--- config.mk ---
export PLATFORM = asap7
export DESIGN_NAME = fnv_unmap_flat
export DESIGN_NICKNAME = d
export VERILOG_FILES = /design/src/rtl/fnv_unmap_if.sv /design/src/rtl/fnv_unmap.sv /design/src/flat_wrapper.sv
export SDC_FILE = /design/constraint.sdc
export NUM_CORES = 1
export LEC_CHECK = 0
export BUFFER_PORTS_ARGS = -buffer_cell BUFx2_ASAP7_75t_R
export CAP_MARGIN = 10
export CORE_ASPECT_RATIO = 0.75
export CORE_MARGIN = 1.2
export CORE_UTILIZATION = 40
export CORNER = TC
export DETAILED_ROUTE_END_ITERATION = 8
export PLACE_DENSITY = 0.62
export SLEW_MARGIN = 0
export SYNTH_ARGS = -nofsm -noshare
export SYNTH_HDL_FRONTEND = slang
export SYNTH_SLANG_ARGS = --single-unit
--- constraint.sdc ---
# times in ps, capacitances in fF
create_clock -name clk -period 940 [get_ports clk]
set_input_delay 94 -clock clk [delete_from_list [all_inputs] [get_ports clk]]
set_output_delay 94 -clock clk [all_outputs]
set_load 5 [all_outputs]
--- src/rtl/fnv_unmap_if.sv ---
// -----------------------------------------------------------------------------
// fnv_unmap_if
//   Bundles the command handshake from the sequencer and the word-store memory
//   port used by fnv_unmap.
//
//   Command side : start, origin, modifier, length, cond_ok -> busy, done,
//                  err, skipped
//   Memory side  : mem_req, mem_we, mem_addr, mem_wdata -> mem_gnt,
//                  mem_rvalid, mem_rdata
//
//   modport master : the fnv_unmap block (memory-port master)
//   modport slave  : the environment (sequencer plus word store)
// -----------------------------------------------------------------------------
interface fnv_unmap_if #(
   parameter int ADDR_W = 8
);
   logic              start;
   logic [ADDR_W-1:0] origin;
   logic [ADDR_W-1:0] modifier;
   logic [ADDR_W:0]   length;
   logic              cond_ok;
   logic              busy;
   logic              done;
   logic              err;
   logic              skipped;

   logic              mem_req;
   logic              mem_we;
   logic [ADDR_W-1:0] mem_addr;
   logic [31:0]       mem_wdata;
   logic              mem_gnt;
   logic              mem_rvalid;
   logic [31:0]       mem_rdata;

   modport master (
      input  start, origin, modifier, length, cond_ok,
      input  mem_gnt, mem_rvalid, mem_rdata,
      output busy, done, err, skipped,
      output mem_req, mem_we, mem_addr, mem_wdata
   );

   modport slave (
      output start, origin, modifier, length, cond_ok,
      output mem_gnt, mem_rvalid, mem_rdata,
      input  busy, done, err, skipped,
      input  mem_req, mem_we, mem_addr, mem_wdata
   );
endinterface

--- src/rtl/fnv_unmap.sv ---
// -----------------------------------------------------------------------------
// fnv_unmap
//   Sequential inverse of the FNV map on the word store. For each i in
//   [0, length) it reads r = mem[origin+i] and b = mem[modifier+i], then writes
//   mem[origin+i] = (r ^ b) * 0x359C449B (mod 2^32). 0x359C449B is the
//   multiplicative inverse of the FNV prime 0x01000193, so this exactly undoes
//   a prior FNV map with the same operands.
//
//   Ports
//     clk     : rising-edge clock
//     reset_n : asynchronous active-low reset
//     bus     : fnv_unmap_if.master (command handshake + memory port)
// -----------------------------------------------------------------------------
module fnv_unmap #(
   parameter int ADDR_W = 8
) (
   input  logic         clk,
   input  logic         reset_n,
   fnv_unmap_if.master  bus
);

   localparam logic [31:0]       FNV_PRIME_INV = 32'h359C449B;
   // DEPTH widened by one bit so origin+length can be compared without wrap.
   localparam logic [ADDR_W+1:0] DEPTH_X       = {2'b01, {ADDR_W{1'b0}}};

   typedef enum logic [3:0] {
      IDLE, CHECK, RD_R, WT_R, RD_B, WT_B, EXEC, WR, DONE
   } state_t;

   state_t            state_q, state_d;
   logic              err_q, err_d;
   logic              skip_q, skip_d;

   logic [ADDR_W-1:0] orig_q, orig_d;
   logic [ADDR_W-1:0] mod_q, mod_d;
   logic [ADDR_W:0]   len_q, len_d;
   logic [ADDR_W:0]   idx_q, idx_d;
   logic              cond_q, cond_d;
   logic [31:0]       r_q, r_d;
   logic [31:0]       b_q, b_d;
   logic [31:0]       res_q, res_d;

   logic [ADDR_W+1:0] o_end, m_end;
   logic              out_of_range;
   logic              overlap;
   logic [ADDR_W-1:0] addr_r, addr_b;
   logic [ADDR_W:0]   idx_nxt;

   function automatic logic [31:0] unmap_word(input logic [31:0] r,
                                              input logic [31:0] b);
      return (r ^ b) * FNV_PRIME_INV;
   endfunction

   // Range ends are exclusive; computed one bit wider so no address wraps.
   assign o_end        = {2'b00, orig_q} + {1'b0, len_q};
   assign m_end        = {2'b00, mod_q}  + {1'b0, len_q};
   assign out_of_range = (o_end > DEPTH_X) || (m_end > DEPTH_X);
   assign overlap      = ({2'b00, orig_q} < m_end) && ({2'b00, mod_q} < o_end);

   // In-range indices never exceed DEPTH-1, so truncating the index is safe.
   assign addr_r  = orig_q + idx_q[ADDR_W-1:0];
   assign addr_b  = mod_q  + idx_q[ADDR_W-1:0];
   assign idx_nxt = idx_q + {{ADDR_W{1'b0}}, 1'b1};

   always_comb begin
      state_d       = state_q;
      err_d         = err_q;
      skip_d        = skip_q;
      orig_d        = orig_q;
      mod_d         = mod_q;
      len_d         = len_q;
      idx_d         = idx_q;
      cond_d        = cond_q;
      r_d           = r_q;
      b_d           = b_q;
      res_d         = res_q;

      bus.busy      = (state_q != IDLE);
      bus.done      = 1'b0;
      bus.err       = err_q;
      bus.skipped   = skip_q;
      bus.mem_req   = 1'b0;
      bus.mem_we    = 1'b0;
      bus.mem_addr  = '0;
      bus.mem_wdata = '0;

      case (state_q)
         IDLE: begin
            if (bus.start) begin
               orig_d  = bus.origin;
               mod_d   = bus.modifier;
               len_d   = bus.length;
               cond_d  = bus.cond_ok;
               err_d   = 1'b0;
               skip_d  = 1'b0;
               state_d = CHECK;
            end
         end
         CHECK: begin
            if (!cond_q) begin
               skip_d  = 1'b1;
               state_d = DONE;
            end else if (len_q == '0) begin
               state_d = DONE;
            end else if (out_of_range || overlap) begin
               err_d   = 1'b1;
               state_d = DONE;
            end else begin
               idx_d   = '0;
               state_d = RD_R;
            end
         end
         RD_R: begin
            bus.mem_req  = 1'b1;
            bus.mem_addr = addr_r;
            if (bus.mem_gnt) state_d = WT_R;
         end
         WT_R: begin
            if (bus.mem_rvalid) begin
               r_d     = bus.mem_rdata;
               state_d = RD_B;
            end
         end
         RD_B: begin
            bus.mem_req  = 1'b1;
            bus.mem_addr = addr_b;
            if (bus.mem_gnt) state_d = WT_B;
         end
         WT_B: begin
            if (bus.mem_rvalid) begin
               b_d     = bus.mem_rdata;
               state_d = EXEC;
            end
         end
         EXEC: begin
            res_d   = unmap_word(r_q, b_q);
            state_d = WR;
         end
         WR: begin
            bus.mem_req   = 1'b1;
            bus.mem_we    = 1'b1;
            bus.mem_addr  = addr_r;
            bus.mem_wdata = res_q;
            if (bus.mem_gnt) begin
               if (idx_nxt < len_q) begin
                  idx_d   = idx_nxt;
                  state_d = RD_R;
               end else begin
                  state_d = DONE;
               end
            end
         end
         DONE: begin
            bus.done = 1'b1;
            state_d  = IDLE;
         end
         default: state_d = IDLE;
      endcase
   end

   // Control state: asynchronously reset
   always_ff @(posedge clk or negedge reset_n) begin
      if (!reset_n) begin
         state_q <= IDLE;
         err_q   <= 1'b0;
         skip_q  <= 1'b0;
      end else begin
         state_q <= state_d;
         err_q   <= err_d;
         skip_q  <= skip_d;
      end
   end

   // Command fields and datapath: always written before being used
   always_ff @(posedge clk) begin
      orig_q <= orig_d;
      mod_q  <= mod_d;
      len_q  <= len_d;
      idx_q  <= idx_d;
      cond_q <= cond_d;
      r_q    <= r_d;
      b_q    <= b_d;
      res_q  <= res_d;
   end

endmodule
--- src/flat_wrapper.sv ---
// flat-port wrapper written by rule: the top's interface ports become plain ports
module fnv_unmap_flat 
#(
   parameter int ADDR_W = 8
)
  (clk, reset_n, bus_start, bus_origin, bus_modifier, bus_length, bus_cond_ok, bus_mem_gnt, bus_mem_rvalid, bus_mem_rdata, bus_busy, bus_done, bus_err, bus_skipped, bus_mem_req, bus_mem_we, bus_mem_addr, bus_mem_wdata);
  fnv_unmap_if #(.ADDR_W(ADDR_W)) bus_i ();
  input  logic clk;
  input  logic reset_n;
  input wire logic [$bits(bus_i.start)-1:0] bus_start;
  input wire logic [$bits(bus_i.origin)-1:0] bus_origin;
  input wire logic [$bits(bus_i.modifier)-1:0] bus_modifier;
  input wire logic [$bits(bus_i.length)-1:0] bus_length;
  input wire logic [$bits(bus_i.cond_ok)-1:0] bus_cond_ok;
  input wire logic [$bits(bus_i.mem_gnt)-1:0] bus_mem_gnt;
  input wire logic [$bits(bus_i.mem_rvalid)-1:0] bus_mem_rvalid;
  input wire logic [$bits(bus_i.mem_rdata)-1:0] bus_mem_rdata;
  output wire logic [$bits(bus_i.busy)-1:0] bus_busy;
  output wire logic [$bits(bus_i.done)-1:0] bus_done;
  output wire logic [$bits(bus_i.err)-1:0] bus_err;
  output wire logic [$bits(bus_i.skipped)-1:0] bus_skipped;
  output wire logic [$bits(bus_i.mem_req)-1:0] bus_mem_req;
  output wire logic [$bits(bus_i.mem_we)-1:0] bus_mem_we;
  output wire logic [$bits(bus_i.mem_addr)-1:0] bus_mem_addr;
  output wire logic [$bits(bus_i.mem_wdata)-1:0] bus_mem_wdata;
  assign bus_i.start = bus_start;
  assign bus_i.origin = bus_origin;
  assign bus_i.modifier = bus_modifier;
  assign bus_i.length = bus_length;
  assign bus_i.cond_ok = bus_cond_ok;
  assign bus_i.mem_gnt = bus_mem_gnt;
  assign bus_i.mem_rvalid = bus_mem_rvalid;
  assign bus_i.mem_rdata = bus_mem_rdata;
  assign bus_busy = bus_i.busy;
  assign bus_done = bus_i.done;
  assign bus_err = bus_i.err;
  assign bus_skipped = bus_i.skipped;
  assign bus_mem_req = bus_i.mem_req;
  assign bus_mem_we = bus_i.mem_we;
  assign bus_mem_addr = bus_i.mem_addr;
  assign bus_mem_wdata = bus_i.mem_wdata;
  fnv_unmap #(.ADDR_W(ADDR_W)) u_core (.clk(clk), .reset_n(reset_n), .bus(bus_i));
endmodule
Word level (Yosys, flattened, before mapping)
Index checks and enable logic that the tools add are counted.
{"block": "totals", "register_bits": 137, "latchBits": 0, "mem_bits_rw": 0, "mem_bits_ro": 0, "inputBits": 63, "output_inout_bits": 46, "wordCells": 89, "memories": 0}
{"block": "classes", "addsub": 5, "n_mul": 1, "div": 0, "n_lt_le_gt_ge": 5, "eq_ne": 20, "shift": 0, "muxes": 29, "bitwise_logic": 1, "n_reduce_logical": 17}
{"operator": "$mux 9", "n": 5}
{"operator": "$mux 4", "n": 10}
{"operator": "$mul 32x30->32 const B", "n": 1}
{"operator": "$mux 32", "n": 1}
{"operator": "$pmux 4 s8", "n": 1}
{"operator": "$xor 32x32->32", "n": 1}
{"operator": "$add 8x9->10", "n": 2}
{"operator": "$gt 10x9->1 const B", "n": 2}
{"operator": "$lt 8x10->1", "n": 2}
{"operator": "$ne 2x2->1 const B", "n": 9}
{"operator": "$pmux 9 s2", "n": 1}
{"operator": "$add 8x8->8", "n": 2}
{"operator": "$eq 4x3->1 const B", "n": 4}
{"operator": "$pmux 8 s2", "n": 1}
{"operator": "$reduce_and 6->1", "n": 2}
{"operator": "$add 9x1->9 const B", "n": 1}
{"operator": "$logic_not 9->1", "n": 1}
{"operator": "$lt 9x9->1", "n": 1}
{"operator": "$eq 4x2->1 const B", "n": 2}
{"operator": "$mux 1", "n": 8}
{"operator": "$ne 2x1->1 const B", "n": 3}
{"operator": "$reduce_and 2->1", "n": 3}
{"operator": "$reduce_and 5->1", "n": 1}
{"operator": "$eq 4x1->1 const B", "n": 1}
{"operator": "10 further kinds", "n": 13}

Depth between registers and ports, before layout
Gate-level depths: netlist of the first run.
{"block": "depth", "depth_word": 8, "mapped_depth": 27, "mapped_depth_nobuf": 25}

Worst setup path after synthesis of the first run
OpenSTA, ideal clock, no wires.
{"block": "synth_path", "path_type": "reg2reg", "startpoint": "register u_core.r_q[4]", "endpoint": "register u_core.res_q[31]", "arrival_ps": 938.0, "required_ps": 921.7, "slack_ps": -16.4, "stages_incl_launch_ff": 26, "path_cell_list": "DFFHQNx1 -> XNOR2x2 -> INVx1 -> BUFx2 -> BUFx2 -> FAx1 -> XNOR2x2 -> OR3x1 -> INVx1 -> FAx1 -> INVx1 -> FAx1 -> INVx1 -> FAx1 -> INVx1 -> FAx1 -> INVx1 -> FAx1 -> XOR2x2 -> AND4x1 -> AND3x1 -> AO221x1 -> AO222x2 -> NAND2x1 -> XNOR2x2 -> OA21x2"}
{"block": "synth_between", "elab_chain_len": 2}
{"item": "from (decl)", "line_no": "fnv_unmap.sv:39", "source": "logic [31:0] r_q, r_d;"}
{"item": "from (signal assigned)", "line_no": "fnv_unmap.sv:181", "source": "r_q <= r_d;"}
{"item": "$xor 32x32->32", "line_no": "fnv_unmap.sv:51", "source": "return (r ^ b) * FNV_PRIME_INV;"}
{"item": "$mul 32x30->32", "line_no": "fnv_unmap.sv:51"}
{"item": "to (signal assigned)", "line_no": "fnv_unmap.sv:183", "source": "res_q <= res_d;"}
{"item": "to (decl)", "line_no": "fnv_unmap.sv:41", "source": "logic [31:0] res_q, res_d;"}
No other way between the ends.
A chain may end at the register's enable or synchronous reset.

Worst setup path in the final report of the first run
{"block": "layout_path", "startpoint": "register u_core.b_q[10]", "endpoint": "register u_core.res_q[31]"}
{"block": "layout_between", "elab_chain_len": 2}
{"item": "from (decl)", "line_no": "fnv_unmap.sv:40", "source": "logic [31:0] b_q, b_d;"}
{"item": "from (signal assigned)", "line_no": "fnv_unmap.sv:182", "source": "b_q <= b_d;"}
{"item": "$xor 32x32->32", "line_no": "fnv_unmap.sv:51"}
{"item": "$mul 32x30->32", "line_no": "fnv_unmap.sv:51"}
No other way between the ends.

==> reports/metrics.csv, run 1 <==
metric,value,unit
status,"complete, no violations",
finalClockSkew,18.7,ps
worstSetupPathType,reg -> reg,
required,1011,ps
cpPeakStageDelay,79,ps
ys_warn_count,1,
ctsLongestPathBuffers,2,
finalMaxSlewViolations,0,
drt-pass1-iter-count,4,
fmax,1100,MHz
cts.clk_slew.worst_paths,13,ps
routed_via_density,6.93,
ys_seq_area_share,18.4,%
drive_above_1_share,41.6,%
post-place-cells,2062,
slew-limit-headroom,29.0,%
grt_max_degree,59,
place_hpwl,3700,µm
worstPathArrival,982,ps
critPathMaxFanout,10,
post_synth_num_cell_types,44,
final.setup.tns,0,ps
finalNonFillerCells,2153,
rrSetupSlack,29,ps
worst_pin_slew,227,ps
crit_slowest_cell,FAx1,
syn-instance-count,1788,
area_growth_syn_to_layout,11.6,%
track_usage,8.43,%
cp_common_cell,XNOR2x2,
drc,0,
ant_nets,0,
grt_pass1_wl,7180,µm
drt_iter0_markers,393,
clock_latency,91,ps
grt_overflow,0,
ys.flop_type,DFFHQNx1,
wl_m4,490,µm
nNetsFinal,2190,
die_w,29.5,µm
yosys.area.top_type_share,17.3,%
die_h,22.7,µm
layout_common_cells,"INVx1, XNOR2x2, NOR2x1",
startpoint_type,register,
wire_per_inst,2.12,µm
via_count,14900,
root_buffer,BUFx8,
tritoncts,done,
setup.worst_path.end_class,register,
h-tree-depth,4,
r2r_start,u_core.b_q[10],
numCtsBuffers,17,
hold_path.class,in -> async,
r2r-end,u_core.res_q[31],
wirelength_m2,2030,µm
core_area,539,µm²
cap_violations,0,
synth-seq-cells,137,
fin_crit,911,ps
hold_slack,20.8,ps
wl_m3,1950,µm
rows,74,
setup_viol,0,
syn_area,220,µm²
reg2regPathDepth,22,
num_io_pins,109,
synth_area_leaders,"DFFHQNx1, FAx1, XNOR2x2, NOR2x1, XOR2x2",
synth_top_cell_by_area,DFFHQNx1,
diodes,0,
routed_wirelength,4560,µm
period_share,96.9,%
hold_violations,0,
port_buffers,108,
layout_commonest_cell,INVx1,
clock-sinks,137,
path_cells,XNOR2x2 > INVx1 > BUFx6f > FAx1 > BUFx3 > XOR2x2 > FAx1 > FAx1 > FAx1 > FAx1 > INVx1 > FAx1 > INVx1 > FAx1 > XNOR2x2 > XNOR2x2 > XNOR2x2 > XNOR2x2 > XNOR2x2 > XNOR2x2 > XNOR2x2 > OA21x2,
design.die.area,670,µm²
async_reset_ff_share,4.38,%
utilization,45.6,%
grt_pass1_vias,13800,
gp_congestion,0.586,
start_util,40.8,%
avgSynthCellArea,0.123,µm²
[cell type report]
class / instances / area (µm²)
clock buffers: 25 / 6.97
clock inverters: 6 / 0.569
fillers: 2725 / 294
inverters: 290 / 12.8
multi-input cells: 1292 / 162
flip-flops and latches: 137 / 40.5
well taps: 186 / 5.42
tie cells: 6 / 0.262
repair buffers: 211 / 17.3
[registers in the layout (all words and copies together), names as in the netlist]
| name | flops |
|---|---|
| u_core.r_q | 32 |
| u_core.mod_q | 8 |
| u_core.idx_q | 9 |
| u_core.bus.skipped | 1 |
| u_core.res_q | 32 |
| u_core.len_q | 9 |
| u_core.orig_q | 8 |
| u_core.bus.err | 1 |
| u_core.b_q | 32 |
| u_core.cond_q | 1 |
| u_core.state_q | 4 |
[cells in the mapped netlist (26+ instances only)]
cell type / number
XNOR2x2: 203
NAND2x1: 60
XOR2x2: 87
DFFHQNx1: 131
AND2x2: 141
MAJx2: 29
AND3x1: 51
AO21x1: 144
INVx1: 289
NOR2x1: 177
FAx1: 172
BUFx2: 65
OA21x2: 49
OR3x1: 26
[worst max path at each step]
stage	from	cells after the start	to	slack, ps
after floorplan	u_core.r_q[5]	26	u_core.res_q[31]	0.06
after global placement	u_core.b_q[6]	23	u_core.res_q[31]	3
after CTS	u_core.r_q[10]	23	u_core.res_q[31]	2
final	u_core.b_q[10]	22	u_core.res_q[31]	29
after detailed placement	u_core.b_q[6]	24	u_core.res_q[31]	-3
after global routing	u_core.r_q[10]	22	u_core.res_q[31]	-4
[worst max-delay path, delay by kind of cell (launching register included)]
kind                       cells  cell delay, ps
adders and majority gates      7             383
buffers and inverters          5             110
DFF                            1              56
AOI/OAI and AO/OA              1              23
xor gates and xnor gates       9             315
[routing by layer]
layer  track usage [%]  share of wire (%)  vias up
M6                   0                  0        0
M2                22.5                 45     8430
M3                14.3                 43      817
M4                3.04                 11      120
M5                1.76                2.0        0
M7                   0                  0        -
M1                   -                  -     5548
[metrics by stage]
step / setup WS (ps) / instance area (µm²)
final: 28.8 / 246
after global placement: 3.14 / 233
after CTS: 2.24 / 240
after global routing: -4.35 / 246
after detailed placement: -3.47 / 233
after floorplan: 0.0597 / 220
[logic make-up (layout without fill, tap and decap cells)]
kind of cell               after synthesis  in the layout  synth area share [%]
and+or+nand+nor                        511            511                  20.7
buffers and inverters                  358            532                  8.09
xor gates and xnor gates               291            291                  21.2
AOI/OAI and AO/OA                      289            289                  13.9
adders and majority gates              201            201                  17.7
DFF                                    137            137                  18.4
other                                    1              6                0.0199
[timing repair]
item	CTS	global route
pin swaps	4	45
setup buffers	3	56
endpoints found under the hold margin	5	0
hold buffers	1	0
endpoints found under the setup margin	1	9
gates resized for setup	0	16
Power of run 1 is left out: the tool's default activity adds up to more than one toggle a clock period on the data nets, which glitch-free logic cannot reach.
==> run 2: changes to the inputs <==
ABC_AREA = 1   (was not set)
RECOVER_POWER = 25   (was not set)
==> reports/metrics.csv, run 2 <==
metric,value,unit
status,"complete, no violations",
port_buffers,108,
hold_violations,0,
synth_commonest_cells,"INVx1, XOR2x2, NOR2x1",
layout_common_cells,"INVx1, XOR2x2, NOR2x1",
required,997,ps
hold_path.class,in -> async,
rrSetupSlack,41,ps
synth_area_leaders,"DFFHQNx1, XOR2x2, FAx1, NOR2x1, INVx1",
fmax,1110,MHz
worst_pin_slew,251,ps
nNetsFinal,2214,
gp_congestion,0.581,
area_growth_syn_to_layout,8.22,%
grt_pass1_wl,7250,µm
ys_seq_area_share,17.9,%
tritoncts,done,
clock_latency,85,ps
setup_viol,0,
num_io_pins,109,
r2r_start,u_core.b_q[4],
cap_violations,0,
yosysMostFrequentCell,INVx1,
grt_max_degree,59,
cts_hold_buf,0,
finalClockSkew,10.9,ps
numCtsBuffers,17,
root_buffer,BUFx8,
wl_m3,1980,µm
drive_above_1_share,33.5,%
setup.worst_path.end_class,register,
yosys.area.top_type_share,16.9,%
dpl-instance-area,236,µm²
design.die.area,685,µm²
start_util,40.8,%
cts.clk_slew.worst_paths,13,ps
diodes,0,
critPathLaunch,u_core.b_q[4],
rsz0062_at_grt,false,
wire_per_inst,2.09,µm
wirelength_m2,2080,µm
syn-instance-count,1891,
r2r-end,u_core.res_q[31],
drc,0,
core_area,553,µm²
ys.flop_type,DFFHQNx1,
finalMaxSlewViolations,0,
period_share,95.6,%
wl_m4,405,µm
via_count,14700,
stdcell_area,244,µm²
ant_nets,0,
clock-sinks,137,
track_usage,8.19,%
cts_setup_buffers,0,
slew-limit-headroom,21.6,%
rows,75,
post_synth_num_cell_types,42,
layout_commonest_cell,INVx1,
ctsLongestPathBuffers,2,
ys_warn_count,1,
h-tree-depth,4,
routed_via_density,6.76,
avgSynthCellArea,0.119,µm²
crit_end,u_core.res_q[31],
startpoint_type,register,
place_hpwl,3860,µm
grt_pass1_vias,14100,
fill_cells,2810,
reg_top3,"u_core.b_q: 32 flops, u_core.r_q: 32 flops, u_core.res_q: 32 flops",
fin_crit,899,ps
utilization,44.1,%
drt_iter0_markers,339,
async_reset_ff_share,4.38,%
reg2regPathDepth,25,
cts-resized-gates,0,
drt-pass1-iter-count,4,
critPathMaxFanout,9,
routed_wirelength,4560,µm
grt_overflow,0,
worstSetupPathType,reg -> reg,
final.setup.tns,0,ps
die_h,23.0,µm
synth_top_cell_by_area,DFFHQNx1,
syn_area,225,µm²
worstPathArrival,955,ps
synth-seq-cells,137,
die_w,29.8,µm
run 2: changes by cell type after synthesis, moves of 29 or more:
cell / delta
MAJx2: -29
INVx1: +53
XNOR2x2: -164
AOI21x1: +30
NAND2x1: +78
OAI21x1: +48
XOR2x2: +140
OA21x2: +35
run 2: cells by family (layout without fill, tap and decap cells):
kind of cell	count (synthesis)	after routing	synth area share [%]
buffers and inverters	412	506	8.99
XOR/XNOR	269	269	19.2
other	1	6	0.0194
flip-flops	137	137	17.9
adder cells (fa/ha/maj)	172	172	15.6
AO/OA/AOI/OAI	344	344	15.9
AND/OR/NAND/NOR	556	556	22.4
run 2: routing by layer:
layer,global-route usage (%),part of all wire (%),vias up
M2,22.1,46,8333
M7,0,0,-
M5,1.69,2.0,0
M1,-,-,5573
M6,0,0,0
M4,2.14,8.9,100
M3,14.4,43,722
run 2: cell type report:
cell class | count | area (µm²) | share of cell area [%]
clock buffers | 25 | 7.70 | 3.15
clock inverters | 5 | 0.437 | 0.179
inverters | 348 | 15.4 | 6.30
multi-input cells | 1341 | 165 | 67.5
flip-flops and latches | 137 | 40.5 | 16.6
well taps | 188 | 5.48 | 2.25
tie cells | 6 | 0.262 | 0.108
repair buffers | 128 | 9.59 | 3.93
run 2: worst min-delay path by stage:
stage | end | startpoint | slack, ps
after floorplan | u_core.res_q[21] | u_core.res_q[21] | 52
after global placement | u_core.res_q[27] | u_core.res_q[27] | 54
after detailed placement | u_core.res_q[21] | u_core.res_q[21] | 54
after CTS | u_core.bus.skipped | reset_n | 4
after global routing | u_core.bus.err | reset_n | 3
final | u_core.state_q[2] | reset_n | 7
run 2: worst max-delay path, cell delays in order (launching register included):
cell      delay [ps]
DFFHQNx1          57
XOR2x2            64
FAx1              78
XOR2x2            42
INVx1             15
NOR2x1            19
FAx1              43
INVx1             20
FAx1              45
INVx1             19
FAx1              42
INVx1             17
FAx1              43
INVx1             18
FAx1              71
XOR2x2            55
AND2x2            25
AND2x2            21
AND2x2            22
INVx1              8
OR3x1             35
NAND2x1           21
AOI21x1           18
OA21x2            27
XOR2x2            27
OAI21x1           11
run 2: per-stage QoR:
stage / setup slack, ps / std cells / hold slack [ps]
after floorplan: 62.9 / 1896 / 52.0
after global placement: 68.9 / 2148 / 53.8
after detailed placement: 54.5 / 2148 / 54.4
after CTS: 32.6 / 2178 / 4.13
after global routing: 1.87 / 2178 / 3.32
final: 41.4 / 2178 / 6.98
Power of run 2 is left out for the same reason.
